File: src/rtl/mem_access_stage.sv
// MEM stage: takes one EX/MEM op per handshake, runs at most one data-memory
// transaction (req/gnt/rvalid) and hands the formatted result to MEM/WB.
`timescale 1ns/1ps
module mem_access_stage #(
  parameter int unsigned TimeoutCycles    = 256,
  parameter bit          ClearDataOnReset = 1'b1
) (
  input  logic        clk_i,
  input  logic        reset_i,
  input  logic        pipeline_flush,
  input  logic        valid_i,
  output logic        ready_o,
  input  logic [31:0] alu_result_i,
  input  logic [31:0] store_data_i,
  input  logic [3:0]  rd_i,
  input  logic        RegWrite_i,
  input  logic        MemRead_i,
  input  logic        MemWrite_i,
  input  logic [2:0]  funct3_i,
  output logic        dmem_req_o,
  output logic        dmem_we_o,
  output logic [31:0] dmem_addr_o,
  output logic [3:0]  dmem_be_o,
  output logic [31:0] dmem_wdata_o,
  input  logic        dmem_gnt_i,
  input  logic        dmem_rvalid_i,
  input  logic [31:0] dmem_rdata_i,
  output logic [31:0] mem_data_o,
  output logic [31:0] mem_address_o,
  output logic [3:0]  rd_o,
  output logic        RegWrite_o,
  output logic        valid_o,
  input  logic        ready_i,
  output logic        misalign_o,
  output logic        bus_err_o
);

  localparam int unsigned CntW = (TimeoutCycles > 1) ? $clog2(TimeoutCycles) : 1;
  localparam logic [CntW-1:0] CntMax = CntW'(TimeoutCycles - 1);

  typedef enum logic [1:0] {StIdle, StReq, StWait, StDone} state_e;

  typedef struct packed {
    logic [31:0] addr;
    logic [31:0] wdata;
    logic [31:0] mdata;
    logic [3:0]  rd;
    logic        regwrite;
    logic [2:0]  funct3;
    logic        we;
  } data_t;

  state_e          state_q, state_d;
  data_t           data_q, data_d;
  logic [3:0]      be_q, be_d;
  logic [CntW-1:0] cnt_q, cnt_d;
  logic            kill_q, kill_d;
  logic            misalign_q, misalign_d;

  logic        accept, killed, timeout_hit, mem_op, misaligned_in;
  logic [3:0]  be_in;
  logic [31:0] wdata_in;

  // funct3[1:0]: 00 byte, 01 half, anything else treated as word; funct3[2] = unsigned.
  function automatic logic [31:0] fmt_load(logic [31:0] w, logic [1:0] a, logic [2:0] f3);
    logic [7:0]  b;
    logic [15:0] h;
    b = 8'(w >> {a, 3'b000});
    h = a[1] ? w[31:16] : w[15:0];
    case (f3[1:0])
      2'b00:   return {{24{b[7] & ~f3[2]}}, b};
      2'b01:   return {{16{h[15] & ~f3[2]}}, h};
      default: return w;
    endcase
  endfunction

  always_comb begin
    mem_op        = MemRead_i | MemWrite_i;
    misaligned_in = mem_op & (((funct3_i[1:0] == 2'b01) & alu_result_i[0]) |
                              (funct3_i[1] & (|alu_result_i[1:0])));
    case (funct3_i[1:0])
      2'b00: begin
        be_in    = 4'b0001 << alu_result_i[1:0];
        wdata_in = {4{store_data_i[7:0]}};
      end
      2'b01: begin
        be_in    = 4'b0011 << alu_result_i[1:0];
        wdata_in = {2{store_data_i[15:0]}};
      end
      default: begin
        be_in    = 4'b1111;
        wdata_in = store_data_i;
      end
    endcase
  end

  assign ready_o = ~reset_i & ((state_q == StIdle) | ((state_q == StDone) & ready_i));
  // A flush in IDLE/DONE swallows any op offered in the same cycle.
  assign accept  = valid_i & ready_o & ~pipeline_flush;
  assign killed  = kill_q | pipeline_flush;
  // A grant (or read data) arriving in the expiry cycle takes priority over the abort.
  assign timeout_hit = (TimeoutCycles != 0) && (cnt_q == CntMax) &&
                       (((state_q == StReq) && !dmem_gnt_i) ||
                        ((state_q == StWait) && !dmem_rvalid_i));

  always_comb begin
    state_d    = state_q;
    data_d     = data_q;
    be_d       = be_q;
    cnt_d      = cnt_q;
    kill_d     = kill_q;
    misalign_d = 1'b0;

    case (state_q)
      StReq: begin
        cnt_d  = cnt_q + 1'b1;
        kill_d = killed;
        if (dmem_gnt_i) begin
          if (data_q.we) begin
            state_d = killed ? StIdle : StDone;
            kill_d  = 1'b0;
          end else begin
            state_d = StWait;
          end
        end else if (timeout_hit) begin
          data_d.regwrite = 1'b0;
          state_d         = killed ? StIdle : StDone;
          kill_d          = 1'b0;
        end
      end
      StWait: begin
        cnt_d  = cnt_q + 1'b1;
        kill_d = killed;
        if (dmem_rvalid_i) begin
          data_d.mdata = fmt_load(dmem_rdata_i, data_q.addr[1:0], data_q.funct3);
          state_d      = killed ? StIdle : StDone;
          kill_d       = 1'b0;
        end else if (timeout_hit) begin
          data_d.regwrite = 1'b0;
          state_d         = killed ? StIdle : StDone;
          kill_d          = 1'b0;
        end
      end
      StDone: begin
        if (pipeline_flush || (ready_i && !valid_i)) state_d = StIdle;
      end
      default: ;
    endcase

    if (accept) begin
      data_d.addr     = alu_result_i;
      data_d.wdata    = wdata_in;
      data_d.mdata    = MemWrite_i ? store_data_i : alu_result_i;
      data_d.rd       = rd_i;
      data_d.regwrite = RegWrite_i & ~MemWrite_i & ~misaligned_in;
      data_d.funct3   = funct3_i;
      data_d.we       = MemWrite_i;
      be_d            = be_in;
      cnt_d           = '0;
      kill_d          = 1'b0;
      if (!mem_op) begin
        state_d = StDone;
      end else if (misaligned_in) begin
        state_d    = StDone;
        misalign_d = 1'b1;
      end else begin
        state_d = StReq;
      end
    end
  end

  always_ff @(posedge clk_i or posedge reset_i) begin
    if (reset_i) begin
      state_q    <= StIdle;
      be_q       <= '0;
      cnt_q      <= '0;
      kill_q     <= 1'b0;
      misalign_q <= 1'b0;
    end else begin
      state_q    <= state_d;
      be_q       <= be_d;
      cnt_q      <= cnt_d;
      kill_q     <= kill_d;
      misalign_q <= misalign_d;
    end
  end

  if (ClearDataOnReset) begin : g_data_clr
    always_ff @(posedge clk_i or posedge reset_i) begin
      if (reset_i) data_q <= '0;
      else         data_q <= data_d;
    end
  end else begin : g_data_keep
    always_ff @(posedge clk_i) begin
      data_q <= data_d;
    end
  end

  assign dmem_req_o    = (state_q == StReq);
  assign dmem_we_o     = dmem_req_o & data_q.we;
  assign dmem_be_o     = dmem_req_o ? be_q : 4'b0000;
  assign dmem_addr_o   = {data_q.addr[31:2], 2'b00};
  assign dmem_wdata_o  = data_q.wdata;
  assign mem_data_o    = data_q.mdata;
  assign mem_address_o = data_q.addr;
  assign rd_o          = data_q.rd;
  assign RegWrite_o    = data_q.regwrite;
  assign valid_o       = (state_q == StDone) & ~pipeline_flush;
  assign misalign_o    = misalign_q;
  assign bus_err_o     = timeout_hit;

endmodule

File: config.mk
export PLATFORM = asap7
export DESIGN_NAME = mem_access_stage
export DESIGN_NICKNAME = d
export VERILOG_FILES = /design/src/rtl/mem_access_stage.sv
export SDC_FILE = /design/constraint.sdc
export NUM_CORES = 1
export LEC_CHECK = 0
export BUFFER_PORTS_ARGS = -buffer_cell BUFx2_ASAP7_75t_R
export CAP_MARGIN = 5
export CELL_PAD_IN_SITES_DETAIL_PLACEMENT = 0
export CELL_PAD_IN_SITES_GLOBAL_PLACEMENT = 2
export CORE_MARGIN = 1.5
export CORE_UTILIZATION = 36
export CORNER = WC
export CTS_CLUSTER_DIAMETER = 8
export CTS_CLUSTER_SIZE = 28
export DETAILED_ROUTE_END_ITERATION = 6
export PLACE_DENSITY = 0.85
export REMOVE_ABC_BUFFERS = 1
export SLEW_MARGIN = 20
export SYNTH_ARGS = -nofsm -noshare
export SYNTH_HDL_FRONTEND = slang
export SYNTH_SLANG_ARGS = --single-unit
File: constraint.sdc
# times in ps, capacitances in fF
create_clock -name clk_i -period 2610 [get_ports clk_i]
set_input_delay 261 -clock clk_i [delete_from_list [all_inputs] [get_ports clk_i]]
set_output_delay 261 -clock clk_i [all_outputs]
set_load 0.5 [all_outputs]
==> flow_metrics.py, run 1 <==
metrics = {
    "timing": {
        "grt_setup_unrepaired": "false",
        "worst_margin_pin_slew_ps": 237.2,
        "final_min_period_over_clock_period_pct": 29.70,
        "finalSetupTns_ps": 0,
        "final_max_slew_viol_count": 0,
        "max_freq_mhz": 1290,
        "relSlewSlack_pct": 25.88,
        "report.final.setup_viol": 0,
        "final-hold-violation-count": 0,
        "final.setup_skew_ps": 10.21,
        "clock_period_minus_final_worst_setup_slack_ps": 775.1,
    },
    "power_and_ir_drop": {
        "combPwrFrac_pct": 46.6,
        "seq_power_share_pct": 34.0,
        "power_frac_clock_pct": 19.5,
        "cellPowerDensity_nw_per_um2": 1855,
        "p_sw_share_pct": 34.33,
        "p_switching_uw": 89.43,
        "leakagePower_nw": 1357,
        "power.internal_uw": 169.7,
        "ir_drop_uv": 490.9,
    },
    "critical_path": {
        "critPathTopFamily": "simple AND/OR/NAND/NOR gates",
        "worstSetupEndpointType": "output pin",
        "critPathBufInv": 1,
        "cp_max_fo": 5,
        "worstPathRequired_ps": 2349,
        "arrival_ps": 514,
        "crit_chain": "OR4x1, OR5x1, AOI21x1, BUFx2",
        "timing.setup.critical_path_class": "reg2out",
        "slowest_stage": "DFFASRHQNx1",
        "worstSetupStartpointType": "flop",
        "max_stage_delay_ps": 117,
    },
    "cts": {
        "postCtsHoldBufs": 0,
        "worst_setup_hold_path_clk_slew_ps": 23,
        "postCtsSetupRepairBufs": 0,
        "cts.sink_count": 121,
        "clockBufferDepth": 2,
        "tritoncts.num_buffers": 17,
        "post_cts_resize_count": 0,
        "h-tree-depth": 4,
        "worst_skew_pair.late_latency_ps": 126,
        "cts_tree": "built",
        "clockRootBuffer": "BUFx4",
    },
    "hold_path": {
        "worstHoldPathType": "reg2reg",
    },
    "synth": {
        "post_synth_main_area_contributors": "DFFASRHQNx1, BUFx2, OR3x1",
        "synth_cell_type_count": 34,
        "share_of_synthesized_registers_carrying_an_async_set_or_reset_pct": 100.0,
        "synth-seq-cells": 121,
        "yosys.area.top_type": "DFFASRHQNx1",
        "syn-mean-instance-area_um2": 0.1254,
        "synth_sequential_area_ratio_pct": 38.03,
        "syn-instance-count": 962,
        "mappedNetlistArea_um2": 120.6,
        "synth_ff_type": "DFFASRHQNx1",
        "yosysTopAreaCellShare_pct": 38.03,
        "synth.yosys.warnings": 1,
    },
    "drt": {
        "drc_errors": 0,
        "post_drt_via_cell_ratio": 7.135,
        "routed_wirelength_um": 3623,
        "num_vias": 9361,
        "detailedRoute.firstPassIterationCount": 3,
        "antenna_violating_nets_left": 0,
        "drt_iter0_drc": 139,
        "wl_per_cell_um": 2.761,
    },
    "floorplan": {
        "boundaryPins": 256,
        "floorplan.die_area_um2": 453.9,
        "row_count": 67,
        "coreArea_um2": 330.2,
        "die_h_um": 21.30,
        "chipWidth_um": 21.30,
        "floorplan.initialDensity_pct": 36.53,
    },
    "layout": {
        "layout-drive-gt1-share_pct": 41.17,
        "final_common_cell": "BUFx2",
        "area.growth.synth_to_final_pct": 16.46,
        "n_antenna_cell": 0,
        "layout_common_cells": "BUFx2, INVx1, DFFASRHQNx1, TIEHIx1, OR3x1",
        "nets": 1278,
        "finalCoreUtilization_pct": 42.55,
    },
    "global_route": {
        "grt_util_all_layers_pct": 9.482,
        "grt_pass1_wl_um": 5284,
        "vias_in_the_first_global_route": 8594,
        "grt.overflow.total": 0,
        "grt_max_degree": 79,
    },
    "place": {
        "port-buffer-count": 253,
        "gp_congestion": 0.5511,
        "dpl.hpwl_um": 2491,
    },
    "run_status": {
        "outcome": "complete, no violations",
    },
    "job": {
        "drv_cap": 0,
    },
}
## worst register-to-register path: stages, from the launching register on
cell and delay (ps):
DFFASRHQNx1 155, AND2x2 66, AO21x1 46, AND2x2 95, BUFx3 114, OA211x2 144, AOI21x1 21
## layer usage
metal  up-vias  part of all wire (%)  routed length, um  GRT usage (%)
M1        3365                     -                  -              -
M2        5254                    39               1431          21.60
M3         586                    45               1618          17.58
M4         156                    11                384          4.188
M5           0                   5.2                189          3.370
M6           0                     0                  0              0
M7           -                     0                  0              0
## cell type report
class	instances	area [um^2]
tie	123	5.380
inverter	131	5.832
timing repair buffer	266	20.22
fill	1817	189.7
sequential	121	45.87
multi-input combinational	505	53.80
tap	134	3.907
clock buffer	29	5.234
clock inverter	3	0.2333
## cells by family (layout without fill, tap and decap cells)
| kind of cell | Yosys count | count (layout) | synth area share [%] |
|---|---|---|---|
| AOI/OAI and AO/OA | 278 | 278 | 27.97 |
| other | 2 | 123 | 0.07253 |
| xor gates and xnor gates | 1 | 1 | 0.1330 |
| DFF | 121 | 121 | 38.03 |
| and+or+nand+nor | 226 | 226 | 16.50 |
| buffers and inverters | 334 | 429 | 17.30 |
## through the flow
| stage | setup slack (ps) | power, mW | hold WS [ps] | instances | cell area (um^2) |
|---|---|---|---|---|---|
| 6_report | 1835 | 0.2605 | 83.38 | 1312 | 140.5 |
| 5_1_grt | 1813 | 0.2718 | 86.79 | 1312 | 140.5 |
| 4_1_cts | 1834 | 0.2627 | 83.99 | 1310 | 140.0 |
| 3_5_place_dp | 1782 | 0.2119 | 83.45 | 1278 | 134.5 |
| 3_3_place_gp | 1790 | 0.2106 | 83.52 | 1276 | 134.1 |
| 2_1_floorplan | 1155 | 0.1641 | 80.67 | 880 | 110.8 |
## synth_stat cells (18+ instances only)
cell           n
BUFx2        193
AO21x1        44
OA21x2        73
OA211x2       29
NAND2x1       61
OR3x1         86
OAI21x1       18
INVx1        130
DFFASRHQNx1  121
AND2x2        43
AOI21x1       39
## worst paths after layout
check	depth (start not counted)	to	slack, ps	start
setup reg to reg	6	dmem_wdata_o[26]$_DFFE_PP0P_	1934	state_q[1]$_DFFE_PP0P_
setup / recovery	4	bus_err_o	1835	cnt_q[0]$_DFFE_PP0P_
min in group asynchronous	2	state_q[1]$_DFFE_PP0P_	174	reset_i
max in group asynchronous	3	dmem_wdata_o[11]$_DFFE_PP0P_	2212	reset_i
hold reg to reg	1	dmem_wdata_o[29]$_DFFE_PP0P_	83	dmem_wdata_o[29]$_DFFE_PP0P_
hold / removal	1	dmem_wdata_o[29]$_DFFE_PP0P_	83	dmem_wdata_o[29]$_DFFE_PP0P_
## registers in the layout (all words and copies together), names as in the netlist
register       count
mem_data_o        32
misalign_o         1
dmem_wdata_o      32
kill_q             1
mem_address_o     32
RegWrite_o         1
state_q            2
rd_o               4
data_q             4
cnt_q              8
be_q               4
## power by group through the flow
| stage | sequential, mW | combinational, mW | clock (mW) |
|---|---|---|---|
| 6_report | 0.0885 | 0.121 | 0.0507 |
| 5_1_grt | 0.0898 | 0.129 | 0.0529 |
| 4_1_cts | 0.0886 | 0.123 | 0.0513 |
| 3_5_place_dp | 0.0893 | 0.123 | 0 |
| 3_3_place_gp | 0.0893 | 0.121 | 0 |
| 2_1_floorplan | 0.0874 | 0.0766 | 0 |
No activity file was read; power rests on OpenSTA's default activity.
==> run 2, diff against run 1 <==
ABC_AREA = 1   (was default)
CORE_UTILIZATION = 30   (was 36)
PLACE_DENSITY = 0.77   (was 0.85)
clock period = 650 ps   (was 2610 ps; I/O delays follow)
==> run 2 against run 1 <==
Against the previous run:
- setup slack got worse by 1800 ps
- final area increased by 10%
- first-iteration DRC count increased by 27%
- clock power increased to 3.8 times the previous value
- area after synthesis increased by 0.74%
- largest cell class unchanged
- worst hold slack got worse by 75 ps
- critical path type is now reg2reg
- critical path depth increased by 4
- non-clock buffer count increased by 153
==> flow_metrics.py, run 2 <==
metrics = {
    "timing": {
        "final_max_slew_viol_count": 0,
        "grt_setup_unrepaired": "false",
        "final-hold-violation-count": 0,
        "finalSetupTns_ps": 0,
        "report.final.setup_viol": 0,
        "final.setup_skew_ps": 6.846,
        "worst_margin_pin_slew_ps": 235.2,
        "final_min_period_over_clock_period_pct": 92.58,
        "max_freq_mhz": 1662,
        "clock_period_minus_final_worst_setup_slack_ps": 601.8,
        "relSlewSlack_pct": 26.50,
    },
    "critical_path": {
        "timing.setup.critical_path_class": "reg2reg",
        "worstSetupStartpointType": "flop",
        "worstPathRequired_ps": 743,
        "worstSetupEndpointType": "flop",
        "arrival_ps": 695,
        "max_stage_delay_ps": 135,
        "crit_chain": "XNOR2x1, NAND2x2, NOR2x2, BUFx6f, BUFx16f, BUFx16f, AND2x2, AO221x1",
        "cp_max_fo": 34,
        "worst_path_most_repeated_cell": "BUFx16f",
        "slowest_stage": "DFFASRHQNx1",
    },
    "run_status": {
        "outcome": "complete, no violations",
    },
    "layout": {
        "area.growth.synth_to_final_pct": 27.30,
        "layout_common_cells": "BUFx2, INVx1, NOR2x1",
        "seqCellArea_um2": 45.87,
        "finalCoreUtilization_pct": 38.54,
        "final_common_cell": "BUFx2",
        "nets": 1516,
        "n_antenna_cell": 0,
        "post_layout_instance_count_excluding_filler_cells": 1564,
        "combined_area_of_the_multi_input_logic_cells_um2": 54.72,
        "filler_instances": 2218,
        "layout-drive-gt1-share_pct": 39.62,
    },
    "global_route": {
        "grt_util_all_layers_pct": 8.178,
        "grt_pass1_wl_um": 5365,
        "vias_in_the_first_global_route": 9203,
        "grt_max_degree": 97,
        "grt.overflow.total": 0,
    },
    "drt": {
        "detailedRoute.firstPassIterationCount": 3,
        "routed_wirelength_um": 3625,
        "num_vias": 9760,
        "routed-wl-m3_um": 1617,
        "route.layer.m2.wl_um": 1504,
        "m4_wirelength_um": 356,
        "post_drt_via_cell_ratio": 6.240,
        "antenna_violating_nets_left": 0,
        "wl_per_cell_um": 2.318,
        "drc_errors": 0,
        "drt_iter0_drc": 177,
    },
    "job": {
        "drv_cap": 0,
    },
    "synth": {
        "largest_family_of_logic_cells_by_synthesized_area": "compound AO/OA/AOI/OAI gates",
        "synth_ff_type": "DFFASRHQNx1",
        "share_of_synthesized_cell_area_in_full_adder_half_adder_and_majority_cells_pct": 0,
        "post_synth_main_area_contributors": "DFFASRHQNx1, BUFx2, NOR2x1",
        "syn-instance-count": 1025,
        "synth_sequential_area_ratio_pct": 37.75,
        "yosys.area.top_type": "DFFASRHQNx1",
        "yosysTopAreaCellShare_pct": 37.75,
        "syn-mean-instance-area_um2": 0.1185,
        "simple_logic_cell_fraction_of_the_synthesized_area_pct": 20.15,
        "mappedNetlistArea_um2": 121.5,
        "synth_xor_area_share_pct": 0.1440,
        "synth.yosys.warnings": 1,
        "yosys.cell_count.top_type": "BUFx2",
        "synth-seq-cells": 121,
        "synth_commonest_cells": "BUFx2, INVx1, NOR2x1",
        "synth_compound_area_share_pct": 24.74,
        "synth_cell_type_count": 30,
        "share_of_synthesized_registers_carrying_an_async_set_or_reset_pct": 100.0,
    },
    "floorplan": {
        "row_count": 74,
        "boundaryPins": 256,
        "floorplan.initialDensity_pct": 30.27,
        "floorplan.die_area_um2": 534.8,
        "chipWidth_um": 23.13,
        "coreArea_um2": 401.4,
        "die_h_um": 23.13,
    },
    "power_and_ir_drop": {
        "ir_drop_uv": 1964,
        "leakagePower_nw": 1565,
        "cellPowerDensity_nw_per_um2": 7172,
    },
    "cts": {
        "worst_skew_pair.late_latency_ps": 126,
        "worst_setup_hold_path_clk_slew_ps": 21,
        "clockBufferDepth": 2,
        "tritoncts.num_buffers": 17,
        "cts.sink_count": 121,
        "cts_tree": "built",
        "post_cts_resize_count": 0,
        "h-tree-depth": 4,
        "clockRootBuffer": "BUFx4",
    },
    "place": {
        "dpl.hpwl_um": 2713,
        "gp_congestion": 0.5438,
        "placedCellCount": 1386,
        "port-buffer-count": 253,
    },
    "hold_path": {
        "worstHoldPathType": "in2reg",
    },
}
==> run 2: final timing paths <==
path | startpoint | end | slack, ps | cells after the start
setup / recovery | state_q[0]$_DFFE_PP0P_ | dmem_wdata_o[22]$_DFFE_PP0P_ | 48 | 8
hold reg to reg | mem_data_o[2]$_DFFE_PP0P_ | mem_data_o[2]$_DFFE_PP0P_ | 82 | 1
max in group asynchronous | reset_i | dmem_wdata_o[8]$_DFFE_PP0P_ | 397 | 8
min in group asynchronous | reset_i | rd_o[1]$_DFFE_PP0P_ | 36 | 5
setup reg to reg | state_q[0]$_DFFE_PP0P_ | dmem_wdata_o[22]$_DFFE_PP0P_ | 48 | 8
hold / removal | dmem_rdata_i[30] | mem_data_o[30]$_DFFE_PP0P_ | 9 | 5
==> run 2: report_power, final <==
part           switching (mW)  total (mW)  internal (mW)
logic                   0.296       0.565          0.268
registers              0.0529       0.353          0.299
clock network          0.0736       0.192          0.118
total                   0.422        1.11          0.686
==> run 2: through the flow <==
step	worst slack (ps)	total power [mW]	area (um^2)	hold WS [ps]
2_1_floorplan	-948.7	0.7384	113.2	75.60
4_1_cts	69.72	1.119	153.2	0.4472
6_report	48.22	1.109	154.7	8.688
3_5_place_dp	78.88	0.9120	137.9	82.85
5_1_grt	28.14	1.166	154.7	0.02928
3_3_place_gp	87.00	0.9103	137.6	81.41
==> run 2: final cells by class <==
cell class / instances / share of cell area [%]
tie cells: 123 / 3.478
flip-flops and latches: 121 / 29.65
multi-input cells: 559 / 35.38
clock inverters: 5 / 0.2451
repair buffers: 419 / 20.66
clock buffers: 27 / 3.082
well taps: 148 / 2.790
inverters: 162 / 4.713
==> run 2: timing repair <==
| action | 4_1_cts | 5_1_grt |
|---|---|---|
| setup buffers | 0 | 0 |
| hold buffers | 139 | 3 |
| endpoints found under the hold margin | 111 | 4 |
==> run 2: logic make-up (layout without fill, tap and decap cells) <==
kind of cell	after synthesis	in the layout
other cells	2	123
flops	121	121
compound gates	284	284
buf+inv	343	613
simple gates	274	274
xor+xnor	1	1
==> run 2: layer usage <==
metal | vias up | share of wire (%) | track usage (%)
M1 | 3721 | - | -
M2 | 5330 | 41 | 18.92
M3 | 564 | 45 | 15.27
M4 | 141 | 9.8 | 3.505
M5 | 4 | 4.0 | 2.500
M6 | 0 | 0 | 0
M7 | - | 0 | 0
==> run 2: critical path, delay by kind of cell, from the launching register on <==
kind,cells,cell delay [ps]
AOI/OAI and AO/OA,1,49
and+or+nand+nor,3,127
buffers and inverters,3,154
xor gates and xnor gates,1,68
DFF,1,135
==> run 3, diff against run 2 <==
==> constraint.sdc (replaced) <==
# times in ps, capacitances in fF
create_clock -name clk_i -period 650 [get_ports clk_i]
set_input_delay 32.5 -clock clk_i [delete_from_list [all_inputs] [get_ports clk_i]]
set_output_delay 32.5 -clock clk_i [all_outputs]
set_load 0.5 [all_outputs]
==> run 3 against run 2 <==
Against the previous run:
- combinational power grew 9.0%
- fmax shrank 1.2%
- clock-buffer cell count is the same
- global-route usage grew 0.29 points
- sequential power is essentially flat
- routed wire length grew 3.6%
- worst hold slack lost 1.3 ps
- cell count grew 7.0%
- critical path depth grew 3
- die area is the same
- total power grew 4.0%
- largest cell class unchanged
- largest power group unchanged
==> flow_metrics.py, run 3 (synthesis results as in run 2) <==
metrics = {
    "hold_path": {
        "hold_depth": 5,
        "worstHoldPathType": "in2reg",
    },
    "layout": {
        "combined_area_of_the_multi_input_logic_cells_um2": 54.72,
        "area.growth.synth_to_final_pct": 33.69,
        "seqCellArea_um2": 45.87,
        "final_common_cell": "BUFx2",
        "layout-drive-gt1-share_pct": 43.93,
        "post_layout_instance_count_excluding_filler_cells": 1673,
        "filler_instances": 2232,
        "nets": 1629,
        "n_antenna_cell": 0,
        "layout_common_cells": "BUFx2, INVx1, NOR2x1",
        "finalCoreUtilization_pct": 40.48,
        "fin_area_um2": 162.5,
    },
    "drt": {
        "wl_per_cell_um": 2.244,
        "num_vias": 10338,
        "routed_wirelength_um": 3755,
        "detailedRoute.firstPassIterationCount": 4,
        "post_drt_via_cell_ratio": 6.179,
        "drt_iter0_drc": 228,
        "antenna_violating_nets_left": 0,
        "drc_errors": 0,
    },
    "floorplan": {
        "row_count": 74,
        "boundaryPins": 256,
        "floorplan.initialDensity_pct": 30.27,
        "chipWidth_um": 23.13,
        "die_h_um": 23.13,
        "coreArea_um2": 401.4,
        "floorplan.die_area_um2": 534.8,
    },
    "timing": {
        "final_max_slew_viol_count": 0,
        "report.final.setup_viol": 0,
        "final.setup_skew_ps": 8.327,
        "clock_period_minus_final_worst_setup_slack_ps": 609.2,
        "worst_margin_pin_slew_ps": 242.5,
        "final-hold-violation-count": 0,
        "final_min_period_over_clock_period_pct": 93.72,
        "finalSetupTns_ps": 0,
        "grt_setup_unrepaired": "false",
        "max_freq_mhz": 1642,
        "relSlewSlack_pct": 24.21,
        "final.hold.worst_slack_ps": 7.417,
        "fin_ws_ps": 40.82,
    },
    "global_route": {
        "grt_util_all_layers_pct": 8.467,
        "grt_max_degree": 70,
        "grt_pass1_wl_um": 5571,
        "grt.overflow.total": 0,
        "vias_in_the_first_global_route": 9752,
    },
    "place": {
        "port-buffer-count": 253,
        "dpl.hpwl_um": 2750,
        "gp_congestion": 0.5600,
        "detailedPlace.worstSlack_ps": 68.80,
        "placedCellCount": 1384,
        "placedInstanceArea_um2": 137.8,
    },
    "critical_path": {
        "arrival_ps": 699,
        "cp_max_fo": 23,
        "critPathBufInv": 4,
        "crit_chain": "XNOR2x1, NAND2x2, NOR2x2, INVx4, BUFx2, NAND2x1, INVx1, AOI21x1, OAI21x1, BUFx2, NAND2x1",
        "max_stage_delay_ps": 134,
        "worstPathRequired_ps": 740,
        "critical_path_depth": 11,
        "slowest_stage": "DFFASRHQNx1",
        "critPathTopFamily": "buffers and inverters",
        "r2r_cells": 11,
        "timing.setup.critical_path_class": "reg2reg",
        "worstSetupStartpointType": "flop",
        "worstSetupEndpointType": "flop",
    },
    "cts": {
        "worst_setup_hold_path_clk_slew_ps": 20,
        "clockRootBuffer": "BUFx4",
        "postCtsSetupRepairBufs": 0,
        "cts.sink_count": 121,
        "clockBufferDepth": 2,
        "worst_skew_pair.late_latency_ps": 125,
        "cts_tree": "built",
        "tritoncts.num_buffers": 17,
        "h-tree-depth": 4,
    },
    "power_and_ir_drop": {
        "leakagePower_nw": 1657,
        "cellPowerDensity_nw_per_um2": 7104,
        "ir_drop_uv": 2297,
        "power_mw": 1.154,
    },
    "run_status": {
        "outcome": "complete, no violations",
    },
    "job": {
        "drv_cap": 0,
    },
}
==> run 3: cell count changes in the layout (fill, tap and decap cells not counted) <==
cell     previous run  this run
BUFx10             18        21
INVx3               5         2
INVx4               2         1
BUFx5               1         2
BUFx2             410       522
BUFx16f             4         2
BUFx8               4         3
==> run 3: final timing paths <==
kind                                         from                      endpoint  slack, ps
max                        state_q[0]$_DFFE_PP0P_        state_q[1]$_DFFE_PP0P_         41
min                                 dmem_rvalid_i            kill_q$_DFFE_PP0P_          7
max reg2reg                state_q[0]$_DFFE_PP0P_        state_q[1]$_DFFE_PP0P_         41
min reg2reg                    kill_q$_DFFE_PP0P_            kill_q$_DFFE_PP0P_         81
max in group asynchronous                 reset_i     mem_data_o[8]$_DFFE_PP0P_        469
min in group asynchronous                 reset_i  mem_address_o[4]$_DFFE_PP0P_         33
==> run 3: metal layers <==
layer	track usage (%)	wire [um]
M2	19.35	1510
M5	2.359	143
M3	16.14	1708
M4	3.671	393
M6	0	0
M7	0	0
==> run 3: area by class of cell <==
| class | instances | area share [%] |
|---|---|---|
| clock inverter | 1 | 0.04488 |
| timing repair buffer | 532 | 24.63 |
| tap | 148 | 2.657 |
| multi-input combinational | 559 | 33.68 |
| sequential | 121 | 28.24 |
| tie | 123 | 3.312 |
| clock buffer | 27 | 2.953 |
| inverter | 162 | 4.488 |
==> run 3: power by group <==
group / switching (mW) / internal [mW] / leakage [nW]
logic: 0.310 / 0.305 / 1270
clock network: 0.0686 / 0.117 / 97.0
registers: 0.0524 / 0.300 / 285
total: 0.431 / 0.722 / 1660
==> run 3: what timing repair did <==
action	CTS	global route
resized for setup	0	0
endpoints found under the hold margin	128	7
hold buffers	253	4
==> run 3: worst min-delay path, cell delays in order <==
cell	delay (ps)
BUFx2	24
NOR3x1	26
AO21x1	36
AOI21x1	19
OAI22x1	13
